File: src/rtl/alu181_acc_ctrl.sv
// Purpose: accumulator/command sequencer that drives an external ALU181 and returns its result.
// Latency: accept edge to res_valid is 2 cycles (EXEC/EXEC_NOWB) or 1 cycle (LOAD/READ).
// Backpressure: one command in flight; cmd_ready stays low until the response is taken by res_ready.
module alu181_acc_ctrl #(
    parameter int              WIDTH     = 8,
    parameter logic [WIDTH-1:0] ACC_RESET = '0
) (
    input  logic             clk,
    input  logic             rst_n,
    input  logic             cmd_valid,
    output logic             cmd_ready,
    input  logic [1:0]       cmd_kind,
    input  logic [3:0]       cmd_sel,
    input  logic             cmd_m,
    input  logic             cmd_cn,
    input  logic [WIDTH-1:0] cmd_data,
    output logic [WIDTH-1:0] alu_A,
    output logic [WIDTH-1:0] alu_B,
    output logic             alu_M,
    output logic             alu_Cn,
    output logic [3:0]       alu_Sel,
    input  logic [WIDTH-1:0] alu_F,
    output logic             res_valid,
    input  logic             res_ready,
    output logic [WIDTH-1:0] res_data,
    output logic             res_zero,
    output logic             res_neg,
    output logic [WIDTH-1:0] acc_out,
    output logic [15:0]      done_cnt
);

    localparam logic [1:0] KIND_EXEC      = 2'b00;
    localparam logic [1:0] KIND_EXEC_NOWB = 2'b01;
    localparam logic [1:0] KIND_LOAD      = 2'b10;
    localparam logic [1:0] KIND_READ      = 2'b11;

    typedef enum logic [1:0] {
        IDLE  = 2'b00,
        DRIVE = 2'b01,
        RESP  = 2'b10
    } state_t;

    state_t           state;
    state_t           state_nxt;
    logic [1:0]       kind_q;
    logic [WIDTH-1:0] acc;
    logic             fire_cmd;
    logic             fire_res;
    logic             is_exec_cmd;
    logic             res_load;
    logic [WIDTH-1:0] res_nxt;
    logic             acc_load;
    logic [WIDTH-1:0] acc_nxt;

    // cmd_ready is registered and only high in IDLE, so it alone qualifies the transfer
    assign fire_cmd    = (state == IDLE) && cmd_valid && cmd_ready;
    assign fire_res    = (state == RESP) && res_ready;
    assign is_exec_cmd = (cmd_kind == KIND_EXEC) || (cmd_kind == KIND_EXEC_NOWB);
    assign acc_out     = acc;

    // State register
    always_ff @(posedge clk or negedge rst_n) begin
        if (!rst_n) begin
            state <= IDLE;
        end else begin
            state <= state_nxt;
        end
    end

    // Next-state and result/accumulator update selection
    always_comb begin
        state_nxt = state;
        res_load  = 1'b0;
        res_nxt   = res_data;
        acc_load  = 1'b0;
        acc_nxt   = acc;
        case (state)
            IDLE: begin
                if (fire_cmd) begin
                    case (cmd_kind)
                        KIND_LOAD: begin
                            acc_load  = 1'b1;
                            acc_nxt   = cmd_data;
                            res_load  = 1'b1;
                            res_nxt   = cmd_data;
                            state_nxt = RESP;
                        end
                        KIND_READ: begin
                            res_load  = 1'b1;
                            res_nxt   = acc;
                            state_nxt = RESP;
                        end
                        default: state_nxt = DRIVE;
                    endcase
                end
            end
            DRIVE: begin
                // ALU has settled on the registered operands by the closing edge
                res_load  = 1'b1;
                res_nxt   = alu_F;
                acc_load  = (kind_q == KIND_EXEC);
                acc_nxt   = alu_F;
                state_nxt = RESP;
            end
            RESP: begin
                if (fire_res) begin
                    state_nxt = IDLE;
                end
            end
            default: state_nxt = IDLE;
        endcase
    end

    // Handshake outputs registered from the next state
    always_ff @(posedge clk or negedge rst_n) begin
        if (!rst_n) begin
            cmd_ready <= 1'b0;
            res_valid <= 1'b0;
        end else begin
            cmd_ready <= (state_nxt == IDLE);
            res_valid <= (state_nxt == RESP);
        end
    end

    // ALU operands only move on an EXEC accept so the ALU never sees idle toggling
    always_ff @(posedge clk or negedge rst_n) begin
        if (!rst_n) begin
            alu_A   <= '0;
            alu_B   <= '0;
            alu_M   <= 1'b0;
            alu_Cn  <= 1'b0;
            alu_Sel <= 4'h0;
            kind_q  <= KIND_EXEC;
        end else if (fire_cmd && is_exec_cmd) begin
            alu_A   <= acc;
            alu_B   <= cmd_data;
            alu_M   <= cmd_m;
            alu_Cn  <= cmd_cn;
            alu_Sel <= cmd_sel;
            kind_q  <= cmd_kind;
        end
    end

    // Result register with its flags, loaded together so they never disagree
    always_ff @(posedge clk or negedge rst_n) begin
        if (!rst_n) begin
            res_data <= '0;
            res_zero <= 1'b0;
            res_neg  <= 1'b0;
        end else if (res_load) begin
            res_data <= res_nxt;
            res_zero <= (res_nxt == '0);
            res_neg  <= res_nxt[WIDTH-1];
        end
    end

    // Accumulator
    always_ff @(posedge clk or negedge rst_n) begin
        if (!rst_n) begin
            acc <= ACC_RESET;
        end else if (acc_load) begin
            acc <= acc_nxt;
        end
    end

    // Completed-response counter, wraps naturally at 16 bits
    always_ff @(posedge clk or negedge rst_n) begin
        if (!rst_n) begin
            done_cnt <= 16'h0000;
        end else if (fire_res) begin
            done_cnt <= done_cnt + 16'd1;
        end
    end

endmodule

File: config.mk
export PLATFORM = asap7
export DESIGN_NAME = alu181_acc_ctrl
export DESIGN_NICKNAME = d
export VERILOG_FILES = /design/src/rtl/alu181_acc_ctrl.sv
export SDC_FILE = /design/constraint.sdc
export NUM_CORES = 1
export LEC_CHECK = 0
export ABC_AREA = 1
export BUFFER_PORTS_ARGS = -buffer_cell BUFx2_ASAP7_75t_R
export CAP_MARGIN = 10
export CORE_MARGIN = 1.5
export CORE_UTILIZATION = 50
export CORNER = BC
export CTS_BUF_LIST = BUFx4_ASAP7_75t_R
export DETAILED_ROUTE_END_ITERATION = 16
export MAX_ROUTING_LAYER = M5
export PLACE_DENSITY = 0.76
export RECOVER_POWER = 100
export SLEW_MARGIN = 5
export SYNTH_ARGS = -nofsm -noshare
export SYNTH_HDL_FRONTEND = slang
export SYNTH_SLANG_ARGS = --single-unit
File: constraint.sdc
# times in ps, capacitances in fF
create_clock -name clk -period 293 [get_ports clk]
set_input_delay 14.65 -clock clk [delete_from_list [all_inputs] [get_ports clk]]
set_output_delay 14.65 -clock clk [all_outputs]
set_load 5 [all_outputs]
# After elaboration in Yosys (flattened, before gate mapping)
# Cells that the tools add are included.
# totals
register_bits	62
word_cells	52
# op_classes
addsub	1
eq_ne	8
mux	16
reduce_logical	13
# op_table
cell	count
$pmux 8 s2	3
$mux 8	3
$add 16x1->16 const B	1
$eq 2x2->1 const B	4
$logic_not 2->1	4
$logic_not 8->1	1
$mux 2	3
$pmux 2 s3	1
$eq 2x1->1 const B	2
$logic_and 1x1->1	4
$mux 1	4
$pmux 1 s2	2
$reduce_and 4->1	1
$ne 2x1->1 const B	1
$ne 2x2->1 const B	1
$reduce_bool 2->1	1
$reduce_or 2->1	1
$logic_or 1x1->1	1

# Longest topological paths before layout
# Gate-level depths: netlist (run 1).
# depth
depth_word	6
ltp_mapped	9
mapped_depth_nobuf	9

# Worst setup path after synthesis (run 1)
# OpenSTA, ideal clock, no wires.
# synth_path
path_kind	register -> register
start	reg, netlist name res_valid
end	reg done_cnt[14]
arrival_ps	182.1
required_ps	278.3
slack_ps	96.1
stages_incl_launch_ff	8
path_cell_list	DFFASRHQNx1 INVx1 AND3x1 NAND2x1 INVx1 NAND3x1 NOR2x1 XOR2x2
# synth_rtl
element	line_no	rtl
end signal: assignment	171	done_cnt <= done_cnt + 16'd1;
end: declaration	29	output logic [15:0] done_cnt

==> results of run 1 <==
worst max path at each step:
stage	start	end	slack, ps	cells past startpoint
floorplan	res_valid	done_cnt[14]	96	7
global placement	cmd_kind[1]	acc_out[4]	59	6
detailed placement	cmd_kind[1]	acc_out[1]	54	6
CTS	res_valid	acc_out[1]	62	5
global route	res_valid	alu_M	41	6
finish	res_valid	alu_M	47	6
worst max-delay path: stages (launching register included):
cell and delay, ps:
DFFASRHQNx1_ASAP7_75t_R 72, NAND2x2_ASAP7_75t_R 20, NOR2x1_ASAP7_75t_R 23, AND2x2_ASAP7_75t_R 30, INVx1_ASAP7_75t_R 30, BUFx2_ASAP7_75t_R 34
AO21x1_ASAP7_75t_R 19
metal layers:
layer,vias to the layer above,routed length [um],part of all wire [%],GRT usage (%)
M4,40,109,11,2.75
M3,217,473,47,14.7
M2,1885,374,37,17.5
M1,1304,-,-,-
M7,-,0,0,-
M5,0,41,4.1,2.73
M6,0,0,0,-
state kept, by name, indices dropped and copies added (netlist names), 2 cells and up:
register  cells
done_cnt     16
alu_B         8
kind_q        2
alu_A         8
res_data      8
acc_out       8
alu_Sel       4
layout make-up:
cell class | instances | area, um2 | area share [%]
Multi-Input combinational cell | 192 | 19.3 | 32.6
Tie cell | 60 | 2.62 | 4.43
Clock inverter | 6 | 0.394 | 0.665
Sequential cell | 60 | 22.7 | 38.4
Inverter | 68 | 2.97 | 5.02
Clock buffer | 10 | 1.02 | 1.72
Tap cell | 70 | 2.04 | 3.45
Timing Repair Buffer | 111 | 8.12 | 13.7
cells by family after synthesis:
kind of cell              Yosys count  share of synthesized area [%]
buffers and inverters              81                           8.78
AOI/OAI and AO/OA                  58                           12.5
and+or+nand+nor                   124                           25.9
other                               1                         0.0947
DFF                                60                           49.2
xor gates and xnor gates           10                           3.47
metrics by stage:
| step | std cells | hold slack, ps |
|---|---|---|
| after global placement | 538 | 38.0 |
| after floorplan | 393 | -2.25 |
| after global routing | 577 | 1.96 |
| after CTS | 577 | 1.56 |
| final | 577 | 2.60 |
| after detailed placement | 538 | 38.2 |
layout by cell type (no fill, tap or decap):
cell type                  n
NOR3x1_ASAP7_75t_R         1
BUFx3_ASAP7_75t_R          2
BUFx2_ASAP7_75t_R        109
INVx3_ASAP7_75t_R          1
NAND3x1_ASAP7_75t_R       11
AO32x1_ASAP7_75t_R         1
OA21x2_ASAP7_75t_R         4
NOR2x1_ASAP7_75t_R        22
OAI21x1_ASAP7_75t_R        9
TIEHIx1_ASAP7_75t_R       60
DFFASRHQNx1_ASAP7_75t_R   60
NAND2x2_ASAP7_75t_R        3
NAND2x1_ASAP7_75t_R       48
INVx1_ASAP7_75t_R         68
INVx4_ASAP7_75t_R          1
OR2x2_ASAP7_75t_R          1
INVx2_ASAP7_75t_R          4
BUFx4_ASAP7_75t_R         10
AND3x1_ASAP7_75t_R        33
XOR2x2_ASAP7_75t_R        10
AOI21x1_ASAP7_75t_R       12
AO21x1_ASAP7_75t_R        32
AND2x2_ASAP7_75t_R         5
report_power, final:
group / leakage (uW) / switching (uW) / internal, uW
registers: 0.00689 / 67.4 / 469
logic: 0.0210 / 534 / 288
clock network: 0.00101 / 116 / 89.1
total: 0.0289 / 717 / 846
==> key figures, run 1 <==
Run status
  – Result of the run: completed

Critical path
  – Endpoint arrival time on the critical path: 277 ps
  – Critical path launch point type: register
  – Kind of end point of the critical path: register
  – Cells on worst reg2reg path: 6
  – RR Startpoint: res_valid
  – Required @ worst endpoint: 324 ps
  – Reg2Reg Setup Slack: 47 ps
  – Largest fanout on the critical path: 12
  – Path type of the worst setup path: reg2reg
  – RR Endpoint: alu_M

Synth
  – Async set or reset register ratio after synthesis: 100%
  – Most used flip-flop cell after synthesis: DFFASRHQNx1_ASAP7_75t_R
  – Cell variety after synth: 23
  – Mapped Area: 46.2 um2
  – Sequential cell area fraction in the yosys report: 49.2%
  – Synthesized area divided by synthesized cell count: 0.138 um2
  – Proportion of netlist area held by the largest area contributor: 49.2%
  – Gate count after technology mapping: 334
  – Top post-synthesis cells by count: INVx1_ASAP7_75t_R (67), DFFASRHQNx1_ASAP7_75t_R (60), NAND2x1_ASAP7_75t_R (48)
  – FF+latch count, synth: 60
  – Synth area leaders: DFFASRHQNx1_ASAP7_75t_R (49%), NAND2x1_ASAP7_75t_R (9.1%), INVx1_ASAP7_75t_R (6.3%)
  – Cell type with the highest aggregate area in the netlist: DFFASRHQNx1_ASAP7_75t_R
  – Number of warning messages in the yosys log: 1
  – Most numerous cell in the Yosys netlist: INVx1_ASAP7_75t_R

Power and ir drop
  – Overall power: 1560 uW
  – Cell leakage power: 0.0289 uW
  – Max rail drop VDD: 0.00662 V
  – Cell Pwr Density: 26400 nW/um2

Floorplanning
  – Initial cell density of the core: 51.1%
  – Row cnt: 35
  – Die Y: 12.6 um
  – DIE AREA: 159 um2
  – IO Pins: 86
  – Area of the placeable core: 90.3 um2
  – Die W: 12.6 um

CTS
  – CTS H-tree depth: 3
  – Worst-case clock buffer depth: 2
  – Clock Root Buffer: BUFx4_ASAP7_75t_R
  – Hold buffers post-CTS: 23
  – Clock-pin slew reported for the worst setup and hold paths after clock tree synthesis: 16 ps
  – Post-CTS repair timing setup buffer count: 0
  – Gates resized, CTS repair: 0
  – Number of clock sinks seen by CTS: 60
  – Number of buffers created by CTS: 9
  – Worst-Skew Late Latency: 45 ps
  – Clock tree from TritonCTS: done

STA
  – Setup TNS: 0 ps
  – Count of final max-slew check failures: 0
  – Skew final: 3.02 ps
  – Setup violations, final: 0
  – Worst Max-Slew Pin Slew: 198 ps
  – Final worst path period need: 246 ps
  – Max Clk Rate: 4070 MHz
  – RSZ-0062 raised after global routing: false
  – Final hold violation count: 0
  – Rel. slew slack: 38.2%
  – Share of the clock period used by the worst path: 83.9%
  – Final worst setup slack: 47.3 ps

Min path
  – Endpoint of the worst hold path: alu_Sel[3]
  – Hold wc startpoint: cmd_sel[3]
  – Kind of path behind the tightest hold check: in2reg
  – Count of cells along the worst hold path: 4

Cells and area
  – Fillers: 489
  – Final #Nets: 530
  – Finished Core Util: 65.5%
  – Fraction of final layout cells sized beyond drive strength 1: 29.6%
  – Number of antenna cells inserted: 0
  – Synthesis-to-finish area growth: 28.2%
  – Cell area after layout: 59.2 um2

Placed design
  – DP Worst Slack: 53.5 ps
  – Final GP Congestion: 0.578
  – Standard cell area after detailed placement: 56.3 um2
  – IO Port Bufs: 85
  – Dpl hpwl: 769 um

Drt
  – Sum of routed wire length over all layers: 999 um
  – Number of iterations in the first detailed-routing pass: 2
  – Remaining number of nets flagged by the antenna check after routing: 0
  – Via count: 3446
  – Iter 0 DRT Violations: 51
  – Vias per cell: 5.97
  – DRC violation count after routing: 0
  – Average detailed-routed wire length per instance: 1.73 um

Global routing
  – Total congestion overflow after global routing: 0
  – Via count of the first global-routing pass: 3224
  – Global-route usage over all layers: 9.99%
  – Largest net degree at the start of global routing: 61
  – Wire length of the first global-routing pass: 1590 um

Flow run
  – Reported max-cap violation count: 0
No activity file was read; power rests on OpenSTA's default activity.
==> run 2, diff against run 1 <==
==> constraint.sdc (replaced) <==
# times in ps, capacitances in fF
create_clock -name clk -period 240 [get_ports clk]
set_input_delay 12 -clock clk [delete_from_list [all_inputs] [get_ports clk]]
set_output_delay 12 -clock clk [all_outputs]
set_load 5 [all_outputs]
==> run 2 against run 1 <==
Critical path depth unchanged. Final cell count up 3.1%. Wire length up 1.0%. Count of clock-buffer cells in the layout unchanged. Die area unchanged. Sequential share of layout area down 0.91 points. Non-clock buffer count up 18. Worst hold slack better by 0.25 ps. Total power up 24%. Maximum frequency up 16%. Largest power group unchanged.
==> key figures, run 2 (synthesis gave the netlist of run 1 again) <==
Run status
  – Result of the run: completed

Critical path
  – Cells on worst reg2reg path: 6
  – Top Family by Delay on Critical Path: buffers and inverters
  – Largest fanout on the critical path: 12
  – Slowest library cell on the worst path: DFFASRHQNx1_ASAP7_75t_R
  – Sum of buffers and inverters on the critical path: 2
  – Critical path launch point type: register
  – Kind of end point of the critical path: register
  – Maximum single-stage delay on the critical path: 52 ps
  – RR Startpoint: state[0]
  – RR Endpoint: alu_Sel[1]
  – Endpoint arrival time on the critical path: 243 ps
  – Reg2Reg Setup Slack: 29 ps
  – Required @ worst endpoint: 271 ps
  – Path type of the worst setup path: reg2reg
  – Cells along the critical path: NAND2x1, NOR2x2, AND2x2, INVx1, BUFx2, AO21x1

CTS
  – Clock Root Buffer: BUFx4_ASAP7_75t_R
  – Number of buffers created by CTS: 9
  – Clock tree from TritonCTS: done
  – Worst-Skew Late Latency: 46 ps
  – Clock-pin slew reported for the worst setup and hold paths after clock tree synthesis: 16 ps
  – Worst-case clock buffer depth: 2
  – Number of clock sinks seen by CTS: 60
  – CTS H-tree depth: 3

Floorplanning
  – Die Y: 12.6 um
  – Initial cell density of the core: 51.1%
  – Row cnt: 35
  – Area of the placeable core: 90.3 um2
  – Die W: 12.6 um
  – DIE AREA: 159 um2
  – IO Pins: 86

STA
  – Setup violations, final: 0
  – Final worst path period need: 211 ps
  – Rel. slew slack: 63.8%
  – Share of the clock period used by the worst path: 88.1%
  – Skew final: 2.73 ps
  – Max Clk Rate: 4730 MHz
  – Setup TNS: 0 ps
  – Worst Max-Slew Pin Slew: 116 ps
  – Count of final max-slew check failures: 0
  – Final worst setup slack: 28.5 ps
  – RSZ-0062 raised after global routing: false
  – Final hold violation count: 0

Drt
  – Remaining number of nets flagged by the antenna check after routing: 0
  – Total length of routed M4 wires: 118 um
  – Iter 0 DRT Violations: 48
  – Wire length on M3: 476 um
  – Sum of routed wire length over all layers: 1010 um
  – Via count: 3467
  – M2 Wirelength: 375 um
  – DRC violation count after routing: 0
  – Number of iterations in the first detailed-routing pass: 3
  – Vias per cell: 5.83
  – Average detailed-routed wire length per instance: 1.70 um

Global routing
  – Wire length of the first global-routing pass: 1640 um
  – Global-route usage over all layers: 10.3%
  – Via count of the first global-routing pass: 3385
  – Largest net degree at the start of global routing: 37
  – Total congestion overflow after global routing: 0

Cells and area
  – Finished Core Util: 67.1%
  – Top library cells by usage in the layout, fill and taps aside: BUFx2_ASAP7_75t_R (124), INVx1_ASAP7_75t_R (67), DFFASRHQNx1_ASAP7_75t_R (60), TIEHIx1_ASAP7_75t_R (60), NAND2x1_ASAP7_75t_R (48)
  – Most frequent standard cell in the layout excluding fill and tap cells: BUFx2_ASAP7_75t_R
  – Number of antenna cells inserted: 0
  – Fillers: 515
  – Synthesis-to-finish area growth: 31.3%
  – Final #Nets: 548
  – Top reg by flops: done_cnt
  – Max reg flops: 16
  – Non-Filler Instances: 595
  – Fraction of final layout cells sized beyond drive strength 1: 32.6%

Power and ir drop
  – Seq pwr share: 33.5%
  – Clock network power share: 12.8%
  – Cell Pwr Density: 31800 nW/um2
  – Portion of total power attributed to combinational logic: 53.7%
  – Max rail drop VDD: 0.00937 V
  – Overall power: 1930 uW
  – Int Pwr: 1050 uW
  – Sw frac: 45.8%
  – Cell leakage power: 0.0300 uW
  – Power spent charging and discharging nets: 883 uW

Min path
  – Count of cells along the worst hold path: 5
  – Endpoint of the worst hold path: res_data[5]
  – Hold wc startpoint: alu_F[5]
  – Kind of path behind the tightest hold check: in2reg

Flow run
  – Reported max-cap violation count: 0

Placed design
  – DP Worst Slack: 40.0 ps
  – IO Port Bufs: 85
  – Dpl hpwl: 783 um
  – Final GP Congestion: 0.579
  – Total instance count after detailed placement: 544
==> run 2: layer usage <==
metal | part of all wire, % | track usage (%)
M7 | 0 | -
M6 | 0 | -
M5 | 3.7 | 2.45
M4 | 12 | 3.49
M3 | 47 | 15.6
M2 | 37 | 17.4
==> run 2: power groups by stage <==
stage	clock network, uW	logic, uW	registers [uW]
2_1_floorplan	0	784	646
3_3_place_gp	0	1030	654
3_5_place_dp	0	1030	656
4_1_cts	251	1050	647
5_1_grt	263	1080	654
6_report	248	1040	646
==> run 2: worst max path at each step <==
stage	start	to	slack [ps]	cells after the start
2_1_floorplan	res_valid	done_cnt[14]	43	7
3_3_place_gp	res_valid	done_cnt[14]	43	7
3_5_place_dp	res_valid	done_cnt[14]	40	7
4_1_cts	res_valid	done_cnt[14]	37	7
5_1_grt	state[0]	alu_A[3]	20	6
6_report	state[0]	alu_Sel[1]	29	6
==> run 2: tightest hold or removal path: stages <==
cell	delay, ps
BUFx2_ASAP7_75t_R	10
BUFx2_ASAP7_75t_R	12
AND3x1_ASAP7_75t_R	13
AOI21x1_ASAP7_75t_R	8
NAND2x2_ASAP7_75t_R	6
==> run 2: final cells by class <==
class	count	area (um2)	area share (%)
sequential	60	22.7	37.5
multi-input combinational	192	19.3	31.9
timing repair buffer	129	9.48	15.6
inverter	68	2.99	4.93
tie	60	2.62	4.33
tap	70	2.04	3.37
clock buffer	10	1.02	1.68
clock inverter	6	0.394	0.649
==> run 2: timing repair <==
action | 4_1_cts | 5_1_grt
gates resized for setup | 0 | 0
hold buffers | 34 | 1
setup buffers | 0 | 0
endpoints found under the hold margin | 57 | 1
==> run 2: stage by stage <==
step	hold slack [ps]	cell area, um2
finish	2.85	60.6
CTS	0.378	60.8
floorplan	-4.90	48.8
global route	1.10	60.6
global placement	25.7	56.9
detailed placement	25.5	56.9
==> run 3, diff against run 2 <==
--- a/config.mk
+++ b/config.mk
@@ -14,7 +14,7 @@
 export CTS_BUF_LIST = BUFx4_ASAP7_75t_R
 export DETAILED_ROUTE_END_ITERATION = 16
 export MAX_ROUTING_LAYER = M5
-export PLACE_DENSITY = 0.76
+export PLACE_DENSITY = 0.74
 export RECOVER_POWER = 100
 export SLEW_MARGIN = 5
 export SYNTH_ARGS = -nofsm -noshare
==> run 3 against run 2 <==
The flow now finishes with violations (hold timing). Total power increased by 0.17%. Via count is 0.98% lower. Wire length shrank 1.4%. Maximum frequency down 5.3%. Global-route usage fell by 0.30 points. Die area unchanged. Clock skew rose by 0.30 ps. Register-to-register slack got worse by 12 ps. Worst hold slack got worse by 12 ps. Critical path type unchanged. Highest routed layer unchanged.
==> key figures, run 3 (synthesis gave the netlist of run 1 again) <==
Run status
  – Result of the run: finished with violations
  – Failing checks: hold timing

Critical path
  – Cells on worst reg2reg path: 6
  – Cells along the critical path: NAND2x1, NOR2x2, AND2x2, INVx1, BUFx2, AO21x1
  – Slowest library cell on the worst path: DFFASRHQNx1_ASAP7_75t_R
  – Largest fanout on the critical path: 18
  – Reg2Reg Setup Slack: 17 ps
  – Top Family by Delay on Critical Path: simple AND/OR/NAND/NOR gates
  – Critical path launch point type: register
  – Endpoint arrival time on the critical path: 255 ps
  – RR Startpoint: state[0]
  – Kind of end point of the critical path: register
  – Crit path depth: 6
  – Maximum single-stage delay on the critical path: 54 ps
  – Sum of buffers and inverters on the critical path: 2
  – Path type of the worst setup path: reg2reg
  – RR Endpoint: alu_Cn
  – Required @ worst endpoint: 271 ps

STA
  – Rel. slew slack: 30.2%
  – Final worst hold slack: -9.09 ps
  – RSZ-0062 raised after global routing: false
  – Final hold violation count: 8
  – Count of final max-slew check failures: 0
  – Final worst setup slack: 16.6 ps
  – Share of the clock period used by the worst path: 93.1%
  – Worst Max-Slew Pin Slew: 223 ps
  – Setup violations, final: 0
  – Max Clk Rate: 4480 MHz
  – Setup TNS: 0 ps
  – Final worst path period need: 223 ps
  – Skew final: 3.04 ps

Placed design
  – IO Port Bufs: 85
  – DP Worst Slack: 27.1 ps
  – Dpl hpwl: 759 um
  – Final GP Congestion: 0.582

Power and ir drop
  – Max rail drop VDD: 0.00790 V
  – Cell leakage power: 0.0296 uW
  – Int Pwr: 1050 uW
  – Clock network power share: 13.5%
  – Cell Pwr Density: 32200 nW/um2
  – Sw frac: 45.6%
  – Power spent charging and discharging nets: 883 uW
  – Portion of total power attributed to combinational logic: 53.1%
  – Seq pwr share: 33.4%

CTS
  – Worst-case clock buffer depth: 2
  – Clock Root Buffer: BUFx4_ASAP7_75t_R
  – Post-CTS repair timing setup buffer count: 0
  – Number of buffers created by CTS: 9
  – CTS H-tree depth: 3
  – Worst-Skew Late Latency: 46 ps
  – Number of clock sinks seen by CTS: 60
  – Hold buffers post-CTS: 31
  – Gates resized, CTS repair: 0
  – Clock-pin slew reported for the worst setup and hold paths after clock tree synthesis: 17 ps
  – Clock tree from TritonCTS: done

Global routing
  – Via count of the first global-routing pass: 3217
  – Wire length of the first global-routing pass: 1590 um
  – Largest net degree at the start of global routing: 61
  – Total congestion overflow after global routing: 0
  – Global-route usage over all layers: 10.0%

Drt
  – Remaining number of nets flagged by the antenna check after routing: 0
  – Sum of routed wire length over all layers: 995 um
  – DRC violation count after routing: 0
  – Vias per cell: 5.84
  – Number of iterations in the first detailed-routing pass: 2
  – Average detailed-routed wire length per instance: 1.69 um
  – Iter 0 DRT Violations: 87
  – Via count: 3433

Cells and area
  – Top library cells by usage in the layout, fill and taps aside: BUFx2_ASAP7_75t_R (119), INVx1_ASAP7_75t_R (68), DFFASRHQNx1_ASAP7_75t_R (60), TIEHIx1_ASAP7_75t_R (60), NAND2x1_ASAP7_75t_R (48)
  – Number of antenna cells inserted: 0
  – Max reg flops: 16
  – Fillers: 515
  – Most frequent standard cell in the layout excluding fill and tap cells: BUFx2_ASAP7_75t_R
  – Synthesis-to-finish area growth: 30.2%
  – Fraction of final layout cells sized beyond drive strength 1: 31.5%
  – Final #Nets: 541
  – Top reg by flops: done_cnt

Floorplanning
  – Die Y: 12.6 um
  – Initial cell density of the core: 51.1%
  – Die W: 12.6 um
  – IO Pins: 86
  – Row cnt: 35
  – DIE AREA: 159 um2
  – Area of the placeable core: 90.3 um2

Flow run
  – Reported max-cap violation count: 0

Min path
  – Kind of path behind the tightest hold check: in2async
[run 3: cell count changes in the layout (fill, tap and decap cells not counted), sizes merged]
cell / before / now
BUF: 139 / 133
INV: 74 / 73
[run 3: worst max path at each step]
stage / startpoint / endpoint / slack (ps)
after floorplan: res_valid / done_cnt[14] / 43
after global placement: state[0] / acc_out[7] / 33
after detailed placement: state[0] / acc_out[2] / 27
after CTS: state[0] / acc_out[6] / 24
after global routing: state[0] / res_zero / 10
final: state[0] / alu_Cn / 17
[run 3: stage by stage]
| step | utilization, % | cells | power, uW | instance area, um2 |
|---|---|---|---|---|
| 2_1_floorplan | - | 393 | 1430 | 48.8 |
| 3_3_place_gp | 62.5 | 541 | 1670 | 56.5 |
| 3_5_place_dp | 62.5 | 541 | 1680 | 56.5 |
| 4_1_cts | 66.6 | 588 | 1950 | 60.2 |
| 5_1_grt | 66.6 | 588 | 2000 | 60.1 |
| 6_report | 66.6 | 588 | 1930 | 60.1 |
[run 3: cell type report]
cell class | instances | area, um2 | area share, %
clock buffer | 11 | 1.12 | 1.87
clock inverter | 5 | 0.335 | 0.558
inverter | 68 | 2.97 | 4.95
multi-input combinational | 192 | 19.3 | 32.2
sequential | 60 | 22.7 | 37.8
tap | 70 | 2.04 | 3.39
tie | 60 | 2.62 | 4.36
timing repair buffer | 122 | 8.94 | 14.9
[run 3: metal layers]
layer | vias up | part of all wire (%) | wire length [um] | GRT usage (%)
M4 | 52 | 10 | 103 | 2.85
M5 | 0 | 5.1 | 51 | 3.06
M6 | 0 | 0 | 0 | -
M3 | 219 | 45 | 448 | 14.4
M7 | - | 0 | 0 | -
M2 | 1836 | 39 | 392 | 17.6
M1 | 1326 | - | - | -
[run 3: power groups by stage]
stage	Combinational [uW]	Sequential [uW]	Clock [uW]
finish	1030	646	261
global placement	1020	655	0
CTS	1040	647	261
detailed placement	1020	656	0
floorplan	784	646	0
global route	1070	654	276
